<file path="config.mk">
export PLATFORM = ihp-sg13g2
export DESIGN_NAME = move_select_input
export DESIGN_NICKNAME = d
export VERILOG_FILES = /design/src/rtl/move_select_input.sv
export SDC_FILE = /design/constraint.sdc
export NUM_CORES = 1
export LEC_CHECK = 0
export ABC_AREA = 1
export BUFFER_PORTS_ARGS = -buffer_cell sg13g2_buf_2
export CELL_PAD_IN_SITES_DETAIL_PLACEMENT = 1
export CELL_PAD_IN_SITES_GLOBAL_PLACEMENT = 2
export CORE_MARGIN = 20
export CORE_UTILIZATION = 43
export CTS_CLUSTER_SIZE = 7
export DETAILED_ROUTE_END_ITERATION = 10
export PLACE_DENSITY = 0.91
export SYNTH_ARGS = -nofsm -noshare
export SYNTH_HDL_FRONTEND = slang
export SYNTH_HIERARCHICAL = 1
export SYNTH_SLANG_ARGS = --single-unit
</file>
<file path="constraint.sdc">
create_clock -name clk -period 2.3 [get_ports clk]
set_input_delay 0.46 -clock clk [delete_from_list [all_inputs] [get_ports clk]]
set_output_delay 0.46 -clock clk [all_outputs]
set_load 0.01 [all_outputs]
</file>
<file path="src/rtl/move_select_input.sv">
// Debounce/synchroniser front end for the move and select push-buttons.
// Optional move auto-repeat is built only when MOVE_AUTOREPEAT_EN is defined.

module move_select_channel #(
    parameter int DEBOUNCE_CYCLES = 1000000,
    parameter int CNT_W           = 20
`ifdef MOVE_AUTOREPEAT_EN
    ,
    parameter bit REPEAT          = 1'b0,
    parameter int REPEAT_DELAY    = 25000000,
    parameter int REPEAT_PERIOD   = 10000000
`endif
) (
    input  logic clk,
    input  logic rst,
    input  logic key_n,
    output logic held,
    output logic accept
`ifdef MOVE_AUTOREPEAT_EN
    ,
    output logic rpt
`endif
);
    typedef enum logic [1:0] {RELEASED, PRESS_WAIT, PRESSED, RELEASE_WAIT} state_t;

    // The D-th consecutive stable sample lands on LAST; the counter is then cleared by the state change.
    localparam logic [CNT_W-1:0] LAST = CNT_W'(DEBOUNCE_CYCLES - 1);
    localparam logic [CNT_W-1:0] ONE  = CNT_W'(1);

    state_t           state, state_nxt;
    logic [CNT_W-1:0] cnt, cnt_nxt;
    logic [1:0]       sync;
    logic             smp, held_nxt, accept_nxt;

    assign smp = sync[1];

    always_ff @(posedge clk or negedge rst) begin
        if (!rst) begin
            sync   <= 2'b11;
            state  <= RELEASED;
            cnt    <= '0;
            held   <= 1'b0;
            accept <= 1'b0;
        end else begin
            sync   <= {sync[0], key_n};
            state  <= state_nxt;
            cnt    <= cnt_nxt;
            held   <= held_nxt;
            accept <= accept_nxt;
        end
    end

    always_comb begin
        state_nxt = state;
        cnt_nxt   = cnt;
        case (state)
            RELEASED: if (!smp) begin
                state_nxt = PRESS_WAIT;
                cnt_nxt   = ONE;
            end
            PRESS_WAIT: begin
                if (smp) begin
                    state_nxt = RELEASED;
                    cnt_nxt   = '0;
                end else if (cnt == LAST) begin
                    state_nxt = PRESSED;
                    cnt_nxt   = '0;
                end else begin
                    cnt_nxt = cnt + ONE;
                end
            end
            PRESSED: if (smp) begin
                state_nxt = RELEASE_WAIT;
                cnt_nxt   = ONE;
            end
            default: begin
                if (!smp) begin
                    state_nxt = PRESSED;
                    cnt_nxt   = '0;
                end else if (cnt == LAST) begin
                    state_nxt = RELEASED;
                    cnt_nxt   = '0;
                end else begin
                    cnt_nxt = cnt + ONE;
                end
            end
        endcase
    end

    always_comb begin
        accept_nxt = (state == PRESS_WAIT) && (state_nxt == PRESSED);
        held_nxt   = (state_nxt == PRESSED) || (state_nxt == RELEASE_WAIT);
    end

`ifdef MOVE_AUTOREPEAT_EN
    generate
        if (REPEAT) begin : g_rpt
            localparam int RMAX  = (REPEAT_DELAY > REPEAT_PERIOD) ? REPEAT_DELAY : REPEAT_PERIOD;
            localparam int RPT_W = $clog2(RMAX + 1);
            localparam logic [RPT_W-1:0] DLY_LAST = RPT_W'(REPEAT_DELAY - 1);
            localparam logic [RPT_W-1:0] PER_LAST = RPT_W'(REPEAT_PERIOD - 1);

            logic [RPT_W-1:0] rpt_cnt;
            logic             first;

            always_ff @(posedge clk or negedge rst) begin
                if (!rst) begin
                    rpt_cnt <= '0;
                    first   <= 1'b1;
                    rpt     <= 1'b0;
                end else if (state == PRESSED) begin
                    if (rpt_cnt == (first ? DLY_LAST : PER_LAST)) begin
                        rpt_cnt <= '0;
                        first   <= 1'b0;
                        rpt     <= 1'b1;
                    end else begin
                        rpt_cnt <= rpt_cnt + RPT_W'(1);
                        rpt     <= 1'b0;
                    end
                end else begin
                    rpt_cnt <= '0;
                    first   <= 1'b1;
                    rpt     <= 1'b0;
                end
            end
        end else begin : g_no_rpt
            assign rpt = 1'b0;
        end
    endgenerate
`endif
endmodule

module move_select_input #(
    parameter int DEBOUNCE_CYCLES = 1000000,
    parameter int CNT_W           = 20
`ifdef MOVE_AUTOREPEAT_EN
    ,
    parameter int REPEAT_DELAY    = 25000000,
    parameter int REPEAT_PERIOD   = 10000000
`endif
) (
    input  logic clk,
    input  logic rst,
    input  logic key_move_n,
    input  logic key_select_n,
    input  logic lock,
    output logic move,
    output logic select,
    output logic move_held,
    output logic select_held
);
    logic acc_move, acc_select, ev_move, ev_select;

`ifdef MOVE_AUTOREPEAT_EN
    logic rpt_move, rpt_select;

    move_select_channel #(.DEBOUNCE_CYCLES(DEBOUNCE_CYCLES), .CNT_W(CNT_W), .REPEAT(1'b1),
                          .REPEAT_DELAY(REPEAT_DELAY), .REPEAT_PERIOD(REPEAT_PERIOD)) u_move (
        .clk(clk), .rst(rst), .key_n(key_move_n), .held(move_held), .accept(acc_move), .rpt(rpt_move));
    move_select_channel #(.DEBOUNCE_CYCLES(DEBOUNCE_CYCLES), .CNT_W(CNT_W), .REPEAT(1'b0),
                          .REPEAT_DELAY(REPEAT_DELAY), .REPEAT_PERIOD(REPEAT_PERIOD)) u_select (
        .clk(clk), .rst(rst), .key_n(key_select_n), .held(select_held), .accept(acc_select), .rpt(rpt_select));

    assign ev_move   = acc_move | rpt_move;
    assign ev_select = acc_select | rpt_select;
`else
    move_select_channel #(.DEBOUNCE_CYCLES(DEBOUNCE_CYCLES), .CNT_W(CNT_W)) u_move (
        .clk(clk), .rst(rst), .key_n(key_move_n), .held(move_held), .accept(acc_move));
    move_select_channel #(.DEBOUNCE_CYCLES(DEBOUNCE_CYCLES), .CNT_W(CNT_W)) u_select (
        .clk(clk), .rst(rst), .key_n(key_select_n), .held(select_held), .accept(acc_select));

    assign ev_move   = acc_move;
    assign ev_select = acc_select;
`endif

    // Select wins a tie; the losing move event is dropped, not deferred.
    always_ff @(posedge clk or negedge rst) begin
        if (!rst) begin
            move   <= 1'b0;
            select <= 1'b0;
        end else begin
            move   <= ev_move & ~lock & ~ev_select;
            select <= ev_select & ~lock;
        end
    end
endmodule
</file>
==> impl_metrics.yaml, run 1 <==
status:
  status: "complete, no violations"
critical_path:
  cp.required_ns: 2.41
  path_max_fanout: 4
  path_depth: 12
  r2r-start: "u_select/cnt[0]$_DFFE_PN0P_"
  slowest_delay_ns: 0.20
  path_class: "flip-flop to flip-flop"
  cp_data_arrival_time_ns: 1.90
  cp_cell_sequence: "nand2_2, nor3_2, nand4_1, nor3_2, nand3_1, nor3_2, nand3_1, nor2_1, nand2_1, nor2_1, nor2_1, nor3_1"
  critPathTopFamily: "simple AND/OR/NAND/NOR gates"
  reg2reg_depth: 12
  critPathBufInv: 0
  end_kind: "flip-flop"
  r2r_setup_slack_ns: 0.51
  reg2reg_to: "u_select/cnt[17]$_DFFE_PN0P_"
  crit_slowest_cell: "dfrbpq_1"
  start_kind: "flip-flop"
sta:
  hold_violations: 0
  max_freq_mhz: 559
  setup_viol: 0
  tns_ns: 0
  slew_viol_final: 0
  rsz0062_at_grt: "no"
  finalCritPeriodShare_pct: 77.8
  slew_headroom_pct: 85.9
  fin_crit_ns: 1.79
  layout_setup_ws_ns: 0.510
  drv_fanout: 0
  fin_skew_ns: 0.00555
  worst_hold_slack_ns: 0.199
  tightestPinTransition_ns: 0.354
detailed_routing:
  vias_per_cell: 5.92
  routedWlPerCell_um: 21.7
  wl_um: 7300
  num_vias: 1995
  postRouteAntennaNets: 0
  first_pass_iters: 4
  drt_iter0_markers: 96
  drc: 0
clocking:
  cts_tree: "done"
  post_cts.repair.setup_buffers: 0
  htreeDepth: 3
  numCtsBuffers: 9
  path_clk_slew_ns: 0.05
  root_buffer: "buf_4"
  cts_sinks: 52
  postCtsHoldBufs: 0
  insertion_delay_ns: 0.24
  clk_path_buf_depth: 2
  cts_resized: 0
power:
  combPwrFrac_pct: 3.5
  pwr-share-seq_pct: 75.2
  clockPowerShare_pct: 21.4
  netSwitchingFraction_pct: 15.2
  power_leakage_nw: 305
  power.internal_mw: 1.39
  p_switching_mw: 0.250
  power.density_mw_per_mm2: 334
  total_power_mw: 1.64
  ir_drop_v: 0.00557
layout:
  antenna_cells: 0
  final_cell_mix: "inv_1, dfrbpq_1, nand2_1"
  syn_to_final_growth_pct: 6.59
  final_layout_size_suffix_gt1_share_pct: 8.90
  nets: 340
  final_common_cell: "inv_1"
placement:
  preCtsSetupSlack_ns: 0.514
  hpwl_um: 5560
  portBuffers: 8
  gp_congestion: 0.462
floorplan:
  die-area_mm2: 0.0206
  row_count: 26
  die_w_um: 144
  nWellTaps: 0
  num_io_pins: 9
  core_area_mm2: 0.0101
  start_util_pct: 45.6
  die_h_um: 144
run:
  max_cap_violations: 0
logic_synthesis:
  synth_seq_cells: 52
  ys_seq_area_share_pct: 55.1
  synth.largest_area_cell: "dfrbpq_1"
  avgSynthCellArea_um2: 15.2
  ys_types: 17
  syn_area_mm2: 0.00462
  ys_warn_count: 5
  netlist.area_leader.share_pct: 55.1
  syn_inst: 305
  yosys-top-cells-area: "dfrbpq_1, nand2_1, o21ai_1, inv_1, nor2_1"
  synth_fp_nets: 310
global_route:
  grt_usage_pct: 5.32
  grt_antenna_before_repair: 0
  grt_pass1_wl_um: 12300
  grt_overflow: 0
  grt_max_degree: 9
  grt_pass1_vias: 2108
worst_hold_path:
  whs_endpoint: "u_move/sync[1]$_DFF_PN1_"
  worstHoldPathCells: 0
  holdCritPathClass: "flip-flop to flip-flop"
  hold_start: "u_move/sync[0]$_DFF_PN1_"
## layer usage
| layer | GRT usage [%] | wire length, µm |
|---|---|---|
| Metal5 | 0 | 0 |
| Metal4 | 0 | 64 |
| Metal3 | 8.37 | 3050 |
| Metal2 | 13.5 | 4190 |
## cell usage after synthesis
cell type,count
nor3_1,10
nor4_1,6
nor2b_2,1
nor2b_1,2
nand2_2,2
buf_1,2
o21ai_1,38
dfrbpq_1,52
nor2_1,28
nand4_1,6
xnor2_1,8
nand3_1,22
nor3_2,9
inv_2,1
nand2_1,50
a21oi_1,10
inv_1,58
## stage by stage
step	instances	util [%]	cell area, µm²
6_report	337	48.6	4930
5_1_grt	337	48.6	4930
4_1_cts	337	48.6	4930
3_5_place_dp	324	47.1	4780
3_3_place_gp	324	47.1	4780
2_1_floorplan	305	-	4620
## worst reg2reg max path, stage delays in order, from the launching register on
cell and delay [ns]:
dfrbpq_1 0.20, nand2_2 0.09, nor3_2 0.12, nand4_1 0.20
nor3_2 0.14, nand3_1 0.19, nor3_2 0.14, nand3_1 0.17
nor2_1 0.11, nand2_1 0.09, nor2_1 0.08, nor2_1 0.05
nor3_1 0.07
## worst max path at each step
stage                                            from                      endpoint  slack, ns
after global routing      u_select/cnt[0]$_DFFE_PN0P_  u_select/cnt[17]$_DFFE_PN0P_       0.26
final                     u_select/cnt[0]$_DFFE_PN0P_  u_select/cnt[17]$_DFFE_PN0P_       0.51
after detailed placement  u_select/cnt[0]$_DFFE_PN0P_  u_select/cnt[17]$_DFFE_PN0P_       0.51
after floorplan             u_move/cnt[0]$_DFFE_PN0P_    u_move/cnt[19]$_DFFE_PN0P_       0.78
after CTS                 u_select/cnt[0]$_DFFE_PN0P_  u_select/cnt[17]$_DFFE_PN0P_       0.52
after global placement    u_select/cnt[0]$_DFFE_PN0P_  u_select/cnt[19]$_DFFE_PN0P_       0.61
## power by group through the flow
| stage | registers, mW | logic [mW] | clock network, mW |
|---|---|---|---|
| 6_report | 1.24 | 0.0571 | 0.351 |
| 3_5_place_dp | 1.25 | 0.0580 | 0 |
| 3_3_place_gp | 1.25 | 0.0560 | 0 |
| 2_1_floorplan | 1.25 | 0.0285 | 0 |
| 4_1_cts | 1.24 | 0.0585 | 0.362 |
| 5_1_grt | 1.23 | 0.0660 | 0.392 |
## area by class of cell
| cell class | count | area (µm²) |
|---|---|---|
| fillers | 720 | 5210 |
| flip-flops and latches | 52 | 2550 |
| multi-input cells | 192 | 1740 |
| inverters | 59 | 323 |
| repair buffers | 21 | 167 |
| clock buffers | 9 | 131 |
| clock inverters | 4 | 21.8 |
## flip-flops by register name (all words and copies together), names as in the netlist
name             cells
select               1
u_move/state         1
u_move/sync          2
u_select/cnt        20
u_move/accept        1
u_move/cnt          20
u_move/held          1
u_select/held        1
u_select/state       1
u_select/accept      1
move                 1
u_select/sync        2
## cell families after synthesis
logic type	share of synthesized area (%)
buffers and inverters	7.30
xor gates and xnor gates	2.51
and+or+nand+nor	25.7
AOI/OAI and AO/OA	9.42
DFF	55.1
No activity file was read; power rests on OpenSTA's default activity.
==> run 2: changes to the inputs <==
--- a/config.mk
+++ b/config.mk
@@ -10,10 +10,10 @@
 export CELL_PAD_IN_SITES_DETAIL_PLACEMENT = 1
 export CELL_PAD_IN_SITES_GLOBAL_PLACEMENT = 2
 export CORE_MARGIN = 20
-export CORE_UTILIZATION = 43
+export CORE_UTILIZATION = 40
 export CTS_CLUSTER_SIZE = 7
 export DETAILED_ROUTE_END_ITERATION = 10
-export PLACE_DENSITY = 0.91
+export PLACE_DENSITY = 0.86
 export SYNTH_ARGS = -nofsm -noshare
 export SYNTH_HDL_FRONTEND = slang
 export SYNTH_HIERARCHICAL = 1
==> constraint.sdc (replaced) <==
create_clock -name clk -period 1.84 [get_ports clk]
set_input_delay 0.368 -clock clk [delete_from_list [all_inputs] [get_ports clk]]
set_output_delay 0.368 -clock clk [all_outputs]
set_load 0.01 [all_outputs]
==> run 2 against run 1 <==
Combinational power up 35%; clock power is 25% higher; register-to-register slack worse by 0.45 ns; first-iteration DRC count is 40% higher; global-route usage about the same; worst hold slack barely moved; sequential share of layout area is 2.4 points lower; critical path type unchanged.
==> impl_metrics.yaml, run 2 (same netlist as run 1, synthesis figures left out) <==
status:
  status: "complete, no violations"
sta:
  fin_crit_ns: 1.78
  setup_viol: 0
  tightestPinTransition_ns: 0.288
  max_freq_mhz: 561
  layout_setup_ws_ns: 0.0569
  fin_skew_ns: 0.00477
  finalCritPeriodShare_pct: 96.9
  drv_fanout: 0
  tns_ns: 0
  rsz0062_at_grt: "yes"
  worst_hold_slack_ns: 0.199
  hold_violations: 0
  slew_headroom_pct: 88.5
  slew_viol_final: 0
clocking:
  postCtsHoldBufs: 0
  root_buffer: "buf_4"
  cts_tree: "done"
  insertion_delay_ns: 0.23
  clk_path_buf_depth: 2
  cts_sinks: 52
  path_clk_slew_ns: 0.05
  htreeDepth: 3
  numCtsBuffers: 9
power:
  combPwrFrac_pct: 3.7
  power_leakage_nw: 338
  pwr-share-seq_pct: 75.0
  clockPowerShare_pct: 21.3
  power.internal_mw: 1.75
  power.density_mw_per_mm2: 398
  total_power_mw: 2.06
  netSwitchingFraction_pct: 15.3
  p_switching_mw: 0.316
  ir_drop_v: 0.00348
layout:
  biggestRegsByFlops: "u_move/cnt: 20 flops, u_select/cnt: 20 flops"
  antenna_cells: 0
  multi_input_area_mm2: 0.00176
  register_area_mm2: 0.00255
  fin_cells: 367
  final_common_cell: "inv_1"
  final_cell_mix: "inv_1, dfrbpq_1, nand2_1"
  syn_to_final_growth_pct: 12.2
  utilization_pct: 47.5
  final_layout_size_suffix_gt1_share_pct: 12.3
  fillers: 781
  nets: 370
  stdcell_area_mm2: 0.00519
global_route:
  grt_pass1_wl_um: 13200
  grt_max_degree: 9
  grt_overflow: 0
  grt_antenna_before_repair: 0
  grt_pass1_vias: 2245
  grt_usage_pct: 5.28
detailed_routing:
  drc: 0
  first_pass_iters: 4
  drt_iter0_markers: 134
  wl_um: 8350
  postRouteAntennaNets: 0
  num_vias: 2177
  routedWlPerCell_um: 22.8
  vias_per_cell: 5.93
critical_path:
  crit_slowest_cell: "dfrbpq_2"
  path_max_fanout: 4
  cp.required_ns: 1.95
  slowest_delay_ns: 0.20
  path_class: "flip-flop to flip-flop"
  end_kind: "flip-flop"
  start_kind: "flip-flop"
  cp_cell_sequence: "nand2_2, nor3_2, nand4_1, nor3_2, nand3_1, buf_1, buf_1, buf_1, buf_1, buf_1, buf_1, nor2_1, inv_1, nand2_1, nand3_1, o21ai_1"
  cpMostUsedCell: "buf_1"
  cp_data_arrival_time_ns: 1.89
floorplan:
  die-area_mm2: 0.0218
  num_io_pins: 9
  die_w_um: 148
  core_area_mm2: 0.0109
  nWellTaps: 0
  start_util_pct: 42.3
  die_h_um: 148
  row_count: 27
placement:
  portBuffers: 8
  preCtsSetupSlack_ns: 0.0916
  hpwl_um: 5770
  gp_congestion: 0.485
  placed_area_mm2: 0.00481
  dpl.cell_count: 328
run:
  max_cap_violations: 0
worst_hold_path:
  holdCritPathClass: "flip-flop to flip-flop"
[run 2: cell types whose count changed in the layout (fill, tap and decap cells not counted), sizes merged]
cell and delta:
buf +30
[run 2: layout make-up]
type                       count  area share [%]
inverter                      59            6.30
multi-input combinational    192            33.9
timing repair buffer          51            7.66
clock inverter                 4           0.420
clock buffer                   9            2.52
sequential                    52            49.2
[run 2: worst paths after layout]
check,from,depth (start not counted),slack (ns),end
max in group asynchronous,rst,3,0.98,u_select/cnt[4]$_DFFE_PN0P_
worst max-delay path,u_move/cnt[0]$_DFFE_PN0P_,16,0.06,u_move/cnt[12]$_DFFE_PN0P_
worst min-delay path,u_move/sync[0]$_DFF_PN1_,0,0.20,u_move/sync[1]$_DFF_PN1_
worst min register to register,u_move/sync[0]$_DFF_PN1_,0,0.20,u_move/sync[1]$_DFF_PN1_
min in group asynchronous,rst,1,0.35,u_move/cnt[19]$_DFFE_PN0P_
worst max register to register,u_move/cnt[0]$_DFFE_PN0P_,16,0.06,u_move/cnt[12]$_DFFE_PN0P_
[run 2: critical path: cells and delay by family, from the launching register on]
| family | cells | cell delay [ns] |
|---|---|---|
| flip-flops | 1 | 0.20 |
| AND/OR/NAND/NOR | 8 | 0.89 |
| AO/OA/AOI/OAI | 1 | 0.05 |
| buffers and inverters | 7 | 0.52 |
[run 2: routing by layer]
layer	vias up	track usage [%]	share of wire, %	wire length [µm]
Metal2	1012	12.4	52	4340
Metal4	0	0	0.98	82
Metal5	-	0	0	0
Metal3	18	9.05	47	3930
Metal1	1147	-	-	-
[run 2: timing repair]
action,in CTS,in global routing
setup endpoints to repair,0,8
setup buffers,0,26
resized for setup,0,12
[run 2: power by group through the flow]
stage                     registers, mW  clock network, mW  logic [mW]
after detailed placement           1.57                  0      0.0745
after CTS                          1.54              0.454      0.0750
final                              1.55              0.439      0.0769
after floorplan                    1.57                  0      0.0356
after global placement             1.57                  0      0.0710
after global routing               1.55              0.495      0.0880
